--- src/rtl/serdes_pkg.sv ---
// Shared definitions for the serial link deserializer and the matching serializer.
package serdes_pkg;

  // Frame FSM states
  typedef enum logic {
    IDLE  = 1'b0,
    SHIFT = 1'b1
  } state_t;

  // Bit-order selectors for the MSB_FIRST parameter
  localparam bit BIT_ORDER_MSB = 1'b1;
  localparam bit BIT_ORDER_LSB = 1'b0;

endpackage

--- src/rtl/deser_shift_reg.sv ---
// Serial-in shift register. With clr the register restarts from a single
// bit (din) in the entry position, so an aborted frame leaves no residue.
module deser_shift_reg
  import serdes_pkg::*;
#(
  parameter int WIDTH     = 8,
  parameter bit MSB_FIRST = BIT_ORDER_MSB
) (
  input  logic             clk,
  input  logic             rst_n,
  input  logic             shift_en,
  input  logic             clr,
  input  logic             din,
  output logic [WIDTH-1:0] q
);

  logic [WIDTH-1:0] r_q;
  logic [WIDTH-1:0] w_shifted;
  logic [WIDTH-1:0] w_fresh;

  generate
    if (MSB_FIRST) begin : g_msb
      // New bit enters at the LSB and moves up
      assign w_shifted = {r_q[WIDTH-2:0], din};
      assign w_fresh   = {{(WIDTH-1){1'b0}}, din};
    end else begin : g_lsb
      // New bit enters at the MSB and moves down
      assign w_shifted = {din, r_q[WIDTH-1:1]};
      assign w_fresh   = {din, {(WIDTH-1){1'b0}}};
    end
  endgenerate

  // Shift (or restart) on every accepted bit
  always_ff @(posedge clk or negedge rst_n) begin
    if (!rst_n)        r_q <= '0;
    else if (shift_en) r_q <= clr ? w_fresh : w_shifted;
  end

  assign q = r_q;

endmodule

--- src/rtl/serial_deser.sv ---
// Bit-serial receive deserializer with a single-entry valid/ready output
// holding register and a sticky overrun flag for dropped frames.
module serial_deser
  import serdes_pkg::*;
#(
  parameter int WIDTH     = 8,
  parameter bit MSB_FIRST = BIT_ORDER_MSB
) (
  input  logic             clk,
  input  logic             rst_n,
  input  logic             s_valid,
  input  logic             s_bit,
  input  logic             s_start,
  output logic [WIDTH-1:0] m_data,
  output logic             m_valid,
  input  logic             m_ready,
  output logic             busy,
  output logic             overrun,
  input  logic             clr_overrun
);

  localparam int CW = $clog2(WIDTH + 1);
  localparam logic [CW-1:0] LAST = CW'(WIDTH - 1);

  state_t           r_state, w_state_nxt;
  logic [CW-1:0]    r_cnt, w_cnt_nxt;
  logic             w_shift_en, w_clr, w_complete;
  logic [WIDTH-1:0] w_q, w_word;
  logic [WIDTH-1:0] r_m_data;
  logic             r_m_valid, r_overrun, w_can_load;

  deser_shift_reg #(.WIDTH(WIDTH), .MSB_FIRST(MSB_FIRST)) u_sr (
    .clk      (clk),
    .rst_n    (rst_n),
    .shift_en (w_shift_en),
    .clr      (w_clr),
    .din      (s_bit),
    .q        (w_q)
  );

  // The finished word includes the bit arriving this cycle, so it is formed
  // here rather than waiting a cycle for the shift register to catch up.
  generate
    if (MSB_FIRST) begin : g_word_msb
      assign w_word = {w_q[WIDTH-2:0], s_bit};
    end else begin : g_word_lsb
      assign w_word = {s_bit, w_q[WIDTH-1:1]};
    end
  endgenerate

  // State and bit counter registers
  always_ff @(posedge clk or negedge rst_n) begin
    if (!rst_n) begin
      r_state <= IDLE;
      r_cnt   <= '0;
    end else begin
      r_state <= w_state_nxt;
      r_cnt   <= w_cnt_nxt;
    end
  end

  // Next-state logic: start restarts a frame from any state, gaps hold
  always_comb begin
    w_state_nxt = r_state;
    w_cnt_nxt   = r_cnt;
    w_shift_en  = 1'b0;
    w_clr       = 1'b0;
    w_complete  = 1'b0;
    if (s_valid) begin
      if (s_start) begin
        w_shift_en  = 1'b1;
        w_clr       = 1'b1;
        w_cnt_nxt   = CW'(1);
        w_state_nxt = SHIFT;
      end else if (r_state == SHIFT) begin
        w_shift_en = 1'b1;
        if (r_cnt == LAST) begin
          w_complete  = 1'b1;
          w_cnt_nxt   = '0;
          w_state_nxt = IDLE;
        end else begin
          w_cnt_nxt = r_cnt + CW'(1);
        end
      end
    end
  end

  // A slot is free if empty or being drained on this same edge
  assign w_can_load = !r_m_valid || m_ready;

  // Output holding register: load on completion, drop on handshake
  always_ff @(posedge clk or negedge rst_n) begin
    if (!rst_n) begin
      r_m_data  <= '0;
      r_m_valid <= 1'b0;
    end else if (w_complete && w_can_load) begin
      r_m_data  <= w_word;
      r_m_valid <= 1'b1;
    end else if (r_m_valid && m_ready) begin
      r_m_valid <= 1'b0;
    end
  end

  // Sticky overrun: setting wins over a same-cycle clear
  always_ff @(posedge clk or negedge rst_n) begin
    if (!rst_n)                      r_overrun <= 1'b0;
    else if (w_complete && !w_can_load) r_overrun <= 1'b1;
    else if (clr_overrun)            r_overrun <= 1'b0;
  end

  assign m_data  = r_m_data;
  assign m_valid = r_m_valid;
  assign overrun = r_overrun;
  assign busy    = (r_state == SHIFT);

endmodule
--- config.mk ---
export PLATFORM = asap7
export DESIGN_NAME = serial_deser
export DESIGN_NICKNAME = d
export VERILOG_FILES = /design/src/rtl/serdes_pkg.sv /design/src/rtl/deser_shift_reg.sv /design/src/rtl/serial_deser.sv
export SDC_FILE = /design/constraint.sdc
export NUM_CORES = 1
export LEC_CHECK = 0
export BUFFER_PORTS_ARGS = -buffer_cell BUFx2_ASAP7_75t_R
export CORE_UTILIZATION = 45
export CORNER = BC
export DETAILED_ROUTE_END_ITERATION = 8
export HOLD_SLACK_MARGIN = 6.0
export PLACE_DENSITY = 0.67
export SETUP_SLACK_MARGIN = 50.0
export SLEW_MARGIN = 20
export SYNTH_ARGS = -nofsm -noshare
export SYNTH_HDL_FRONTEND = slang
export SYNTH_HIERARCHICAL = 1
export SYNTH_MINIMUM_KEEP_SIZE = 0
export SYNTH_SLANG_ARGS = --single-unit
--- constraint.sdc ---
# times in ps, capacitances in fF
create_clock -name clk -period 210 [get_ports clk]
set_input_delay 42 -clock clk [delete_from_list [all_inputs] [get_ports clk]]
set_output_delay 42 -clock clk [all_outputs]
set_load 0.5 [all_outputs]
==> results of run 1 <==
-- layout make-up --
class	instances	area share, %
Multi-Input combinational cell	52	27.3
Tap cell	42	6.33
Tie cell	22	4.97
Sequential cell	22	43.1
Clock buffer	4	2.03
Inverter	23	5.20
Timing Repair Buffer	26	11.1
-- layer usage --
metal | routed length (um) | part of all wire, % | track usage [%] | vias up
M6 | 0 | 0 | 0 | 0
M1 | - | - | - | 391
M5 | 8 | 3.3 | 2.38 | 0
M4 | 26 | 11 | 2.43 | 9
M3 | 120 | 49 | 10.3 | 50
M2 | 90 | 37 | 11.1 | 550
M7 | 0 | 0 | 0 | -
-- stage by stage --
step / cells / hold WS [ps] / setup slack, ps
2_1_floorplan: 125 / 25.1 / 32.0
3_3_place_gp: 179 / 38.8 / 30.9
3_5_place_dp: 179 / 39.0 / 28.9
4_1_cts: 190 / 7.93 / 39.7
5_1_grt: 191 / 6.97 / 34.1
6_report: 191 / 8.66 / 36.4
-- path summary, 6_finish.rpt --
kind                                 startpoint                     to  slack (ps)  cells after the start
setup / recovery           r_cnt[0]$_DFFE_PN0P_  m_data[3]$_DFFE_PN0P_          36                      5
hold / removal                      clr_overrun    overrun$_DFFE_PN0P_           9                      2
setup reg to reg           r_cnt[0]$_DFFE_PN0P_  m_data[3]$_DFFE_PN0P_          36                      5
hold reg to reg             overrun$_DFFE_PN0P_    overrun$_DFFE_PN0P_          40                      1
max in group asynchronous                 rst_n  u_sr/q[5]$_DFFE_PN0P_         182                      1
min in group asynchronous                 rst_n   r_cnt[3]$_DFFE_PN0P_          13                      1
-- worst max-delay path: stages, from the launching register on --
cell and delay, ps:
DFFASRHQNx1 48, OR3x1 28, OR5x1 35, BUFx6f 18, NAND2x1 13, OA21x2 16
-- power by group through the flow --
stage | Combinational [mW] | Sequential, mW | Clock (mW)
final | 0.230 | 0.266 | 0.0884
after global routing | 0.241 | 0.270 | 0.0943
after CTS | 0.226 | 0.266 | 0.0898
after detailed placement | 0.195 | 0.277 | 0
after global placement | 0.193 | 0.277 | 0
after floorplan | 0.156 | 0.272 | 0
-- sequential cells by signal, indices dropped and copies added (netlist names) --
register / cells
busy: 1
m_data: 8
m_valid: 1
overrun: 1
r_cnt: 4
u_sr/q: 7
-- timing repair --
item / in CTS / in global routing
setup buffers: 7 / 1
pin swaps: 2 / 1
endpoints found under the setup margin: 10 / 9
resized for setup: 3 / 0
-- cells in the final DEF, fill, tap and decap left out, drive strengths merged --
cell	n
NAND2	9
TIEHI	22
BUF	30
DFFASRHQN	22
OAI21	6
NAND3	1
OR4	1
OA21	17
AOI21	2
OR2	2
INV	23
OR3	5
OR5	1
OAI22	1
NOR2	3
AND2	1
OA211	1
AO21	2
==> metrics.csv, run 1 <==
stage,metric,value,unit
clocking,CTS tree,done,
floorplan,row count,21,
routing,post-DR vias/cell,5.24,
routing,routed length per instance,1.28,um
grt,largest net degree at the start of global routing,23,
sta,Rel. slew slack,77.8,%
logic_synthesis,Post-Syn Area,15.6,um2
clocking,CTS Hold Bufs,0,
power,combinational power share,39.3,%
logic_synthesis,Ys Warns,33,
clocking,H-Tree Depth,1,
routing,First-pass DRT Iterations,3,
power,Net Sw Frac,31.7,%
sta,setup violators final,0,
routing,Final ANT Viol Nets,0,
clocking,"Clk pin slew, worst setup/hold paths",26,ps
clocking,Clock Tree Buf Depth,2,
placed_design,placed inst area,18.1,um2
critical_path,startpoint types,flop,
clocking,Worst-Skew Late Latency,35,ps
power,Cell Int Power,0.398,mW
sta,Fin. Hold Viols,0,
cells_and_area,Final Net Count,157,
sta,final critical-path share of the clock period,82.7,%
hold_path,worst hold path type,input pin to flop,
power,power density over the cells,30200,mW/mm2
grt,wire length of the first global-routing pass,400,um
critical_path,crit-path max FO,15,
critical_path,crit path DAT,197,ps
cells_and_area,Storage cell area,8.34,um2
placed_design,post-DP HPWL,172,um
critical_path,CP Capture Type,flop,
run_status,status,finished clean,
floorplan,Die Width,7.89,um
sta,f_max,5.76,GHz
critical_path,critical path type,flop to flop,
sta,Slew @ Worst Pin,70.9,ps
cells_and_area,Multi-input gate area,5.28,um2
floorplan,initial core utilization,47.3,%
floorplan,Die Ht,7.89,um
power,PnR Total Power,0.584,mW
cells_and_area,share of cells above drive strength 1,34.9,%
floorplan,Core Box Area,33.1,um2
routing,DRC,0,
logic_synthesis,Post-Syn Instances,105,
clocking,Inserted Clock Buffers,3,
power,Peak VDD IR,15.3,mV
sta,Tmin final,174,ps
sta,setup TNS,0,ps
floorplan,Die ar.,62.3,um2
floorplan,# IOs,18,
sta,Worst Clk Skew,2.40,ps
placed_design,Port Buffers,17,
clocking,Sink Count,22,
sta,Slew Limit Fails,0,
routing,DRT iter0 DRCs,10,
placed_design,Placer Congestion,0.515,
power,Lkg Pwr,9.13,nW
grt,vias in the first global route,957,
cells_and_area,fin util,58.5,%
grt,Overflow after GRT,0,
critical_path,worst endpoint required time,234,ps
power,Sequential Power Share,45.5,%
cells_and_area,Area Growth Syn to Fin,23.8,%
grt,total global-route track usage,5.29,%
routing,WL final,245,um
clocking,CTS root buffer,BUFx2,
job,max cap viols,0,
cells_and_area,# fillers,174,
power,Clock Power Share,15.1,%
routing,via count,1000,
cells_and_area,Inserted Diodes,0,
logic_synthesis,syn avg cell area,0.149,um2
sta,RSZ-0062 raised after global routing,true,
power,Psw,0.185,mW
cells_and_area,final instance area,19.3,um2
(Power assumes the default switching activity.)
==> inputs of run 2 (changes only) <==
- ABC_AREA: not set -> 1
- PLACE_DENSITY: 0.67 -> 0.66
- clock period: 210 -> 182 ps (I/O delays scaled with it)
==> run 2 against run 1 <==
Effect of this change:
- synthesized cell count increased by 15%
- final area increased by 34%
- utilization increased by 6.6 points
- total power decreased by 31%
- worst hold slack got worse by 2.1 ps
- clock power decreased by 16%
- worst setup slack got worse by 4.8 ps
- wire length rose by 24%
- critical path type is now flop to output pin
- critical endpoint is now busy
- largest cell class is now multi-input combinational cells
- largest power group unchanged
- highest routed layer unchanged
==> metrics.csv, run 2 <==
stage,metric,value,unit
run_status,status,finished clean,
logic_synthesis,Ys Warns,33,
job,max cap viols,0,
floorplan,Die Width,8.45,um
cells_and_area,share of cells above drive strength 1,46.6,%
clocking,CTS tree,done,
sta,setup violators final,0,
sta,Slew Limit Fails,0,
clocking,H-Tree Depth,1,
clocking,"Clk pin slew, worst setup/hold paths",26,ps
clocking,Inserted Clock Buffers,3,
routing,DRT iter0 DRCs,29,
logic_synthesis,Post-Syn Instances,121,
routing,Final ANT Viol Nets,0,
cells_and_area,Inserted Diodes,0,
critical_path,CP Capture Type,output pin,
routing,WL final,304,um
cells_and_area,Area Growth Syn to Fin,38.6,%
clocking,CTS root buffer,BUFx2,
placed_design,Port Buffers,17,
power,Lkg Pwr,15.0,nW
floorplan,Core Box Area,39.9,um2
critical_path,worst endpoint required time,146,ps
critical_path,Buf/Inv on CP,2,
power,Peak VDD IR,5.66,mV
critical_path,"Cell Chain, Critical Path",INVx3 > BUFx3,
power,PnR Total Power,0.401,mW
grt,largest net degree at the start of global routing,23,
grt,total global-route track usage,5.81,%
critical_path,"Slowest-stage cell, CP",DFFASRHQNx1,
critical_path,critical path type,flop to output pin,
sta,final critical-path share of the clock period,82.6,%
critical_path,r2r startpoint,r_cnt[3]$_DFFE_PN0P_,
routing,DRC,0,
sta,final worst slack,31.6,ps
sta,Worst Clk Skew,2.72,ps
critical_path,crit path DAT,114,ps
floorplan,Die Ht,8.45,um
critical_path,Worst R2R Setup Slack,33,ps
cells_and_area,max reg flops,8,
floorplan,row count,23,
critical_path,top cell family by delay on the critical path,flip-flops,
routing,First-pass DRT Iterations,2,
cells_and_area,fin util,65.1,%
critical_path,startpoint types,flop,
placed_design,post-DP HPWL,214,um
floorplan,Die ar.,71.4,um2
sta,Rel. slew slack,76.4,%
clocking,Worst-Skew Late Latency,34,ps
sta,Slew @ Worst Pin,75.7,ps
sta,RSZ-0062 raised after global routing,true,
critical_path,Crit path largest cell delay,55,ps
grt,wire length of the first global-routing pass,519,um
grt,Overflow after GRT,0,
critical_path,worst-case reg-to-reg path depth,6,
hold_path,worst hold path type,input pin to asynchronous set/reset pin,
critical_path,end of the worst register-to-register path,m_data[6]$_DFFE_PN0P_,
routing,post-DR vias/cell,5.15,
routing,via count,1220,
clocking,Clock Tree Buf Depth,2,
floorplan,# IOs,18,
sta,Fin. Hold Viols,0,
sta,setup TNS,0,ps
placed_design,Placer Congestion,0.491,
cells_and_area,Final Net Count,200,
cells_and_area,"commonest non-fill, non-tap cell in the layout",BUFx3,
logic_synthesis,Post-Syn Area,18.7,um2
sta,Tmin final,150,ps
sta,f_max,6.65,GHz
clocking,Sink Count,22,
grt,vias in the first global route,1217,
critical_path,crit-path max FO,3,
placed_design,worst slack at placement,23.0,ps
logic_synthesis,syn avg cell area,0.155,um2
floorplan,initial core utilization,46.9,%
power,power density over the cells,15400,mW/mm2
routing,routed length per instance,1.28,um
cells_and_area,most frequent cells in the layout,"37 x BUFx3, 22 x DFFASRHQNx1, 22 x TIEHIx1",
run 2: how the worst max path moves through the flow:
stage	end	from	slack (ps)	depth (start not counted)
after floorplan	m_data[1]$_DFFE_PN0P_	r_cnt[0]$_DFFE_PN0P_	30	6
after global placement	u_sr/q[4]$_DFFE_PN0P_	s_start	24	8
after detailed placement	u_sr/q[6]$_DFFE_PN0P_	s_start	23	8
after CTS	busy	busy$_DFFE_PN0P_	31	2
after global routing	m_data[6]$_DFFE_PN0P_	r_cnt[3]$_DFFE_PN0P_	27	6
final	busy	busy$_DFFE_PN0P_	32	2
run 2: what timing repair did:
action,4_1_cts,5_1_grt
gates resized for setup,18,2
hold endpoints to repair,1,0
hold buffers,1,0
setup endpoints to repair,29,33
pin swaps,13,8
setup buffers,19,7
gates cloned,2,0
run 2: power breakdown:
part           internal [mW]  switching, mW  leakage [nW]
registers              0.148         0.0155          2.31
clock network         0.0227         0.0514         0.130
logic                 0.0747         0.0884          12.5
total                  0.245          0.155          15.0
run 2: worst reg2reg max path, delay by kind of cell (launching register included):
family                 cells  stage delay [ps]
and+or+nand+nor            5               75
buffers and inverters      1               11
DFF                        1               52
run 2: cell type report:
type	count	area, um2
clock buffer	3	0.219
fill	225	13.9
inverter	26	1.63
multi-input combinational	70	9.03
sequential	22	8.34
tap	46	1.34
tie	22	0.962
timing repair buffer	48	4.45
run 2: stage by stage:
| step | hold slack, ps | cell area (um2) | instances |
|---|---|---|---|
| 2_1_floorplan | 19.5 | 20.0 | 141 |
| 3_3_place_gp | 38.5 | 22.6 | 205 |
| 3_5_place_dp | 39.1 | 22.6 | 205 |
| 4_1_cts | 8.41 | 25.3 | 230 |
| 5_1_grt | 7.29 | 26.0 | 237 |
| 6_report | 6.54 | 26.0 | 237 |
run 2: metal layers:
| metal | vias up | track usage [%] | routed length [um] |
|---|---|---|---|
| M7 | - | 0 | 0 |
| M1 | 487 | - | - |
| M5 | 0 | 1.83 | 9 |
| M2 | 690 | 12.2 | 111 |
| M6 | 0 | 0 | 0 |
| M3 | 34 | 12.6 | 164 |
| M4 | 9 | 1.44 | 17 |
==> inputs of run 3 (changes only) <==
- ABC_AREA: 1 -> 0
- PLACE_DENSITY: 0.66 -> 0.67
- clock period: 182 -> 140 ps (I/O delays scaled with it)
==> run 3 against run 2 <==
Effect of this change:
- first-iteration DRC count decreased by 72%
- global-route usage grew 0.11 points
- wire length is 13% lower
- critical endpoint is now m_data[6]$_DFFE_PN0P_
- register-to-register slack got worse by 61 ps
- final area down 17%
- via count is 10% lower
- the flow now finishes with violations (setup timing)
- sequential power up 140%
==> metrics.csv, run 3 (same netlist as run 1, synthesis figures left out) <==
stage,metric,value,unit
run_status,status,"complete, but fails checks",
run_status,failing checks,setup timing,
clocking,Sink Count,22,
sta,Tmin final,168,ps
cells_and_area,max reg flops,8,
power,Net Sw Frac,30.7,%
grt,vias in the first global route,1073,
clocking,CTS root buffer,BUFx2,
cells_and_area,Final Net Count,178,
sta,Slew Limit Fails,0,
placed_design,Port Buffers,17,
placed_design,post-DP HPWL,188,um
routing,routed length per instance,1.25,um
floorplan,Die Ht,7.89,um
critical_path,crit path DAT,191,ps
grt,Overflow after GRT,0,
cells_and_area,# fillers,185,
sta,final worst slack,-28.1,ps
power,Psw,0.308,mW
sta,RSZ-0062 raised after global routing,true,
cells_and_area,Inserted Diodes,0,
floorplan,# IOs,18,
sta,Fin. Hold Viols,0,
power,Sequential Power Share,39.0,%
critical_path,startpoint types,flop,
power,power density over the cells,46600,mW/mm2
job,max cap viols,0,
sta,Rel. slew slack,77.9,%
critical_path,end of the worst register-to-register path,m_data[6]$_DFFE_PN0P_,
power,Lkg Pwr,11.2,nW
placed_design,Placer Congestion,0.510,
critical_path,CP Capture Type,flop,
power,Clock Power Share,13.3,%
critical_path,worst endpoint required time,163,ps
grt,total global-route track usage,5.92,%
cells_and_area,"commonest non-fill, non-tap cell in the layout",BUFx3,
sta,final critical-path share of the clock period,120,%
clocking,CTS tree,done,
routing,Final ANT Viol Nets,0,
cells_and_area,share of cells above drive strength 1,45.3,%
sta,setup violators final,20,
critical_path,Worst R2R Setup Slack,-28,ps
clocking,Worst-Skew Late Latency,34,ps
critical_path,r2r startpoint,r_cnt[1]$_DFFE_PN0P_,
clocking,H-Tree Depth,1,
grt,largest net degree at the start of global routing,23,
sta,Slew @ Worst Pin,70.8,ps
grt,wire length of the first global-routing pass,460,um
routing,post-DR vias/cell,5.16,
routing,DRT iter0 DRCs,8,
floorplan,Core Box Area,33.1,um2
cells_and_area,Storage cell area,8.34,um2
clocking,"Clk pin slew, worst setup/hold paths",27,ps
cells_and_area,most frequent cells in the layout,"33 x BUFx3, 22 x DFFASRHQNx1, 22 x TIEHIx1",
power,Peak VDD IR,26.6,mV
routing,First-pass DRT Iterations,2,
cells_and_area,Area Growth Syn to Fin,37.9,%
sta,setup TNS,-288,ps
power,PnR Total Power,1.00,mW
cells_and_area,Multi-input gate area,5.47,um2
critical_path,critical path type,flop to flop,
critical_path,worst-case reg-to-reg path depth,5,
routing,DRC,0,
routing,via count,1093,
power,combinational power share,47.6,%
floorplan,row count,21,
power,Cell Int Power,0.695,mW
floorplan,Die ar.,62.3,um2
sta,Worst Clk Skew,2.01,ps
hold_path,worst hold path type,input pin to asynchronous set/reset pin,
clocking,Clock Tree Buf Depth,2,
clocking,Inserted Clock Buffers,3,
critical_path,crit-path max FO,8,
floorplan,initial core utilization,47.3,%
floorplan,Die Width,7.89,um
routing,WL final,266,um
sta,f_max,5.95,GHz
==> run 3: layout make-up <==
class,count,area share [%]
sequential,22,38.7
tie,22,4.47
multi-input combinational,52,25.4
clock buffer,4,1.83
timing repair buffer,47,19.1
tap,42,5.68
inverter,23,4.80
==> run 3: how the worst max path moves through the flow <==
stage / startpoint / end / slack [ps]
2_1_floorplan: r_cnt[1]$_DFFE_PN0P_ / m_data[4]$_DFFE_PN0P_ / -38
3_3_place_gp: r_cnt[0]$_DFFE_PN0P_ / m_data[7]$_DFFE_PN0P_ / -30
3_5_place_dp: r_cnt[0]$_DFFE_PN0P_ / m_data[1]$_DFFE_PN0P_ / -31
4_1_cts: r_cnt[1]$_DFFE_PN0P_ / m_data[2]$_DFFE_PN0P_ / -27
5_1_grt: r_cnt[1]$_DFFE_PN0P_ / m_data[6]$_DFFE_PN0P_ / -34
6_report: r_cnt[1]$_DFFE_PN0P_ / m_data[6]$_DFFE_PN0P_ / -28
==> run 3: power groups by stage <==
stage / logic [mW] / registers, mW / clock network (mW)
2_1_floorplan: 0.251 / 0.408 / 0
3_3_place_gp: 0.346 / 0.407 / 0
3_5_place_dp: 0.351 / 0.408 / 0
4_1_cts: 0.454 / 0.391 / 0.135
5_1_grt: 0.502 / 0.396 / 0.141
6_report: 0.478 / 0.392 / 0.134
==> run 3: layer usage <==
metal	track usage, %	up-vias	wire [um]
M7	0	-	0
M6	0	0	0
M5	1.73	0	7
M4	2.36	11	26
M3	12.0	55	130
M2	13.0	595	101
M1	-	432	-
==> run 3: repair_timing <==
item | 4_1_cts | 5_1_grt
setup buffers | 10 | 4
hold buffers | 4 | 0
pin swaps | 6 | 0
setup endpoints to repair | 33 | 33
gates cloned | 2 | 0
hold endpoints to repair | 25 | 0
gates resized for setup | 14 | 2
==> run 3: worst max-delay path, cell delays in order, from the launching register on <==
cell,delay [ps]
DFFASRHQNx1,49
OR3x1,27
OR5x1,34
BUFx6f,20
NAND2x1,10
OA21x2,16
==> run 3: metrics by stage <==
| step | cell area, um2 | hold WS [ps] | worst slack, ps | cells | utilization (%) |
|---|---|---|---|---|---|
| floorplan | 16.9 | 11.1 | -38.0 | 125 | - |
| global placement | 19.2 | 34.5 | -29.8 | 188 | 58.0 |
| detailed placement | 19.2 | 34.3 | -31.5 | 188 | 58.0 |
| CTS | 21.1 | 10.5 | -27.2 | 208 | 63.9 |
| global route | 21.5 | 10.1 | -33.5 | 212 | 65.2 |
| finish | 21.5 | 9.24 | -28.1 | 212 | 65.2 |
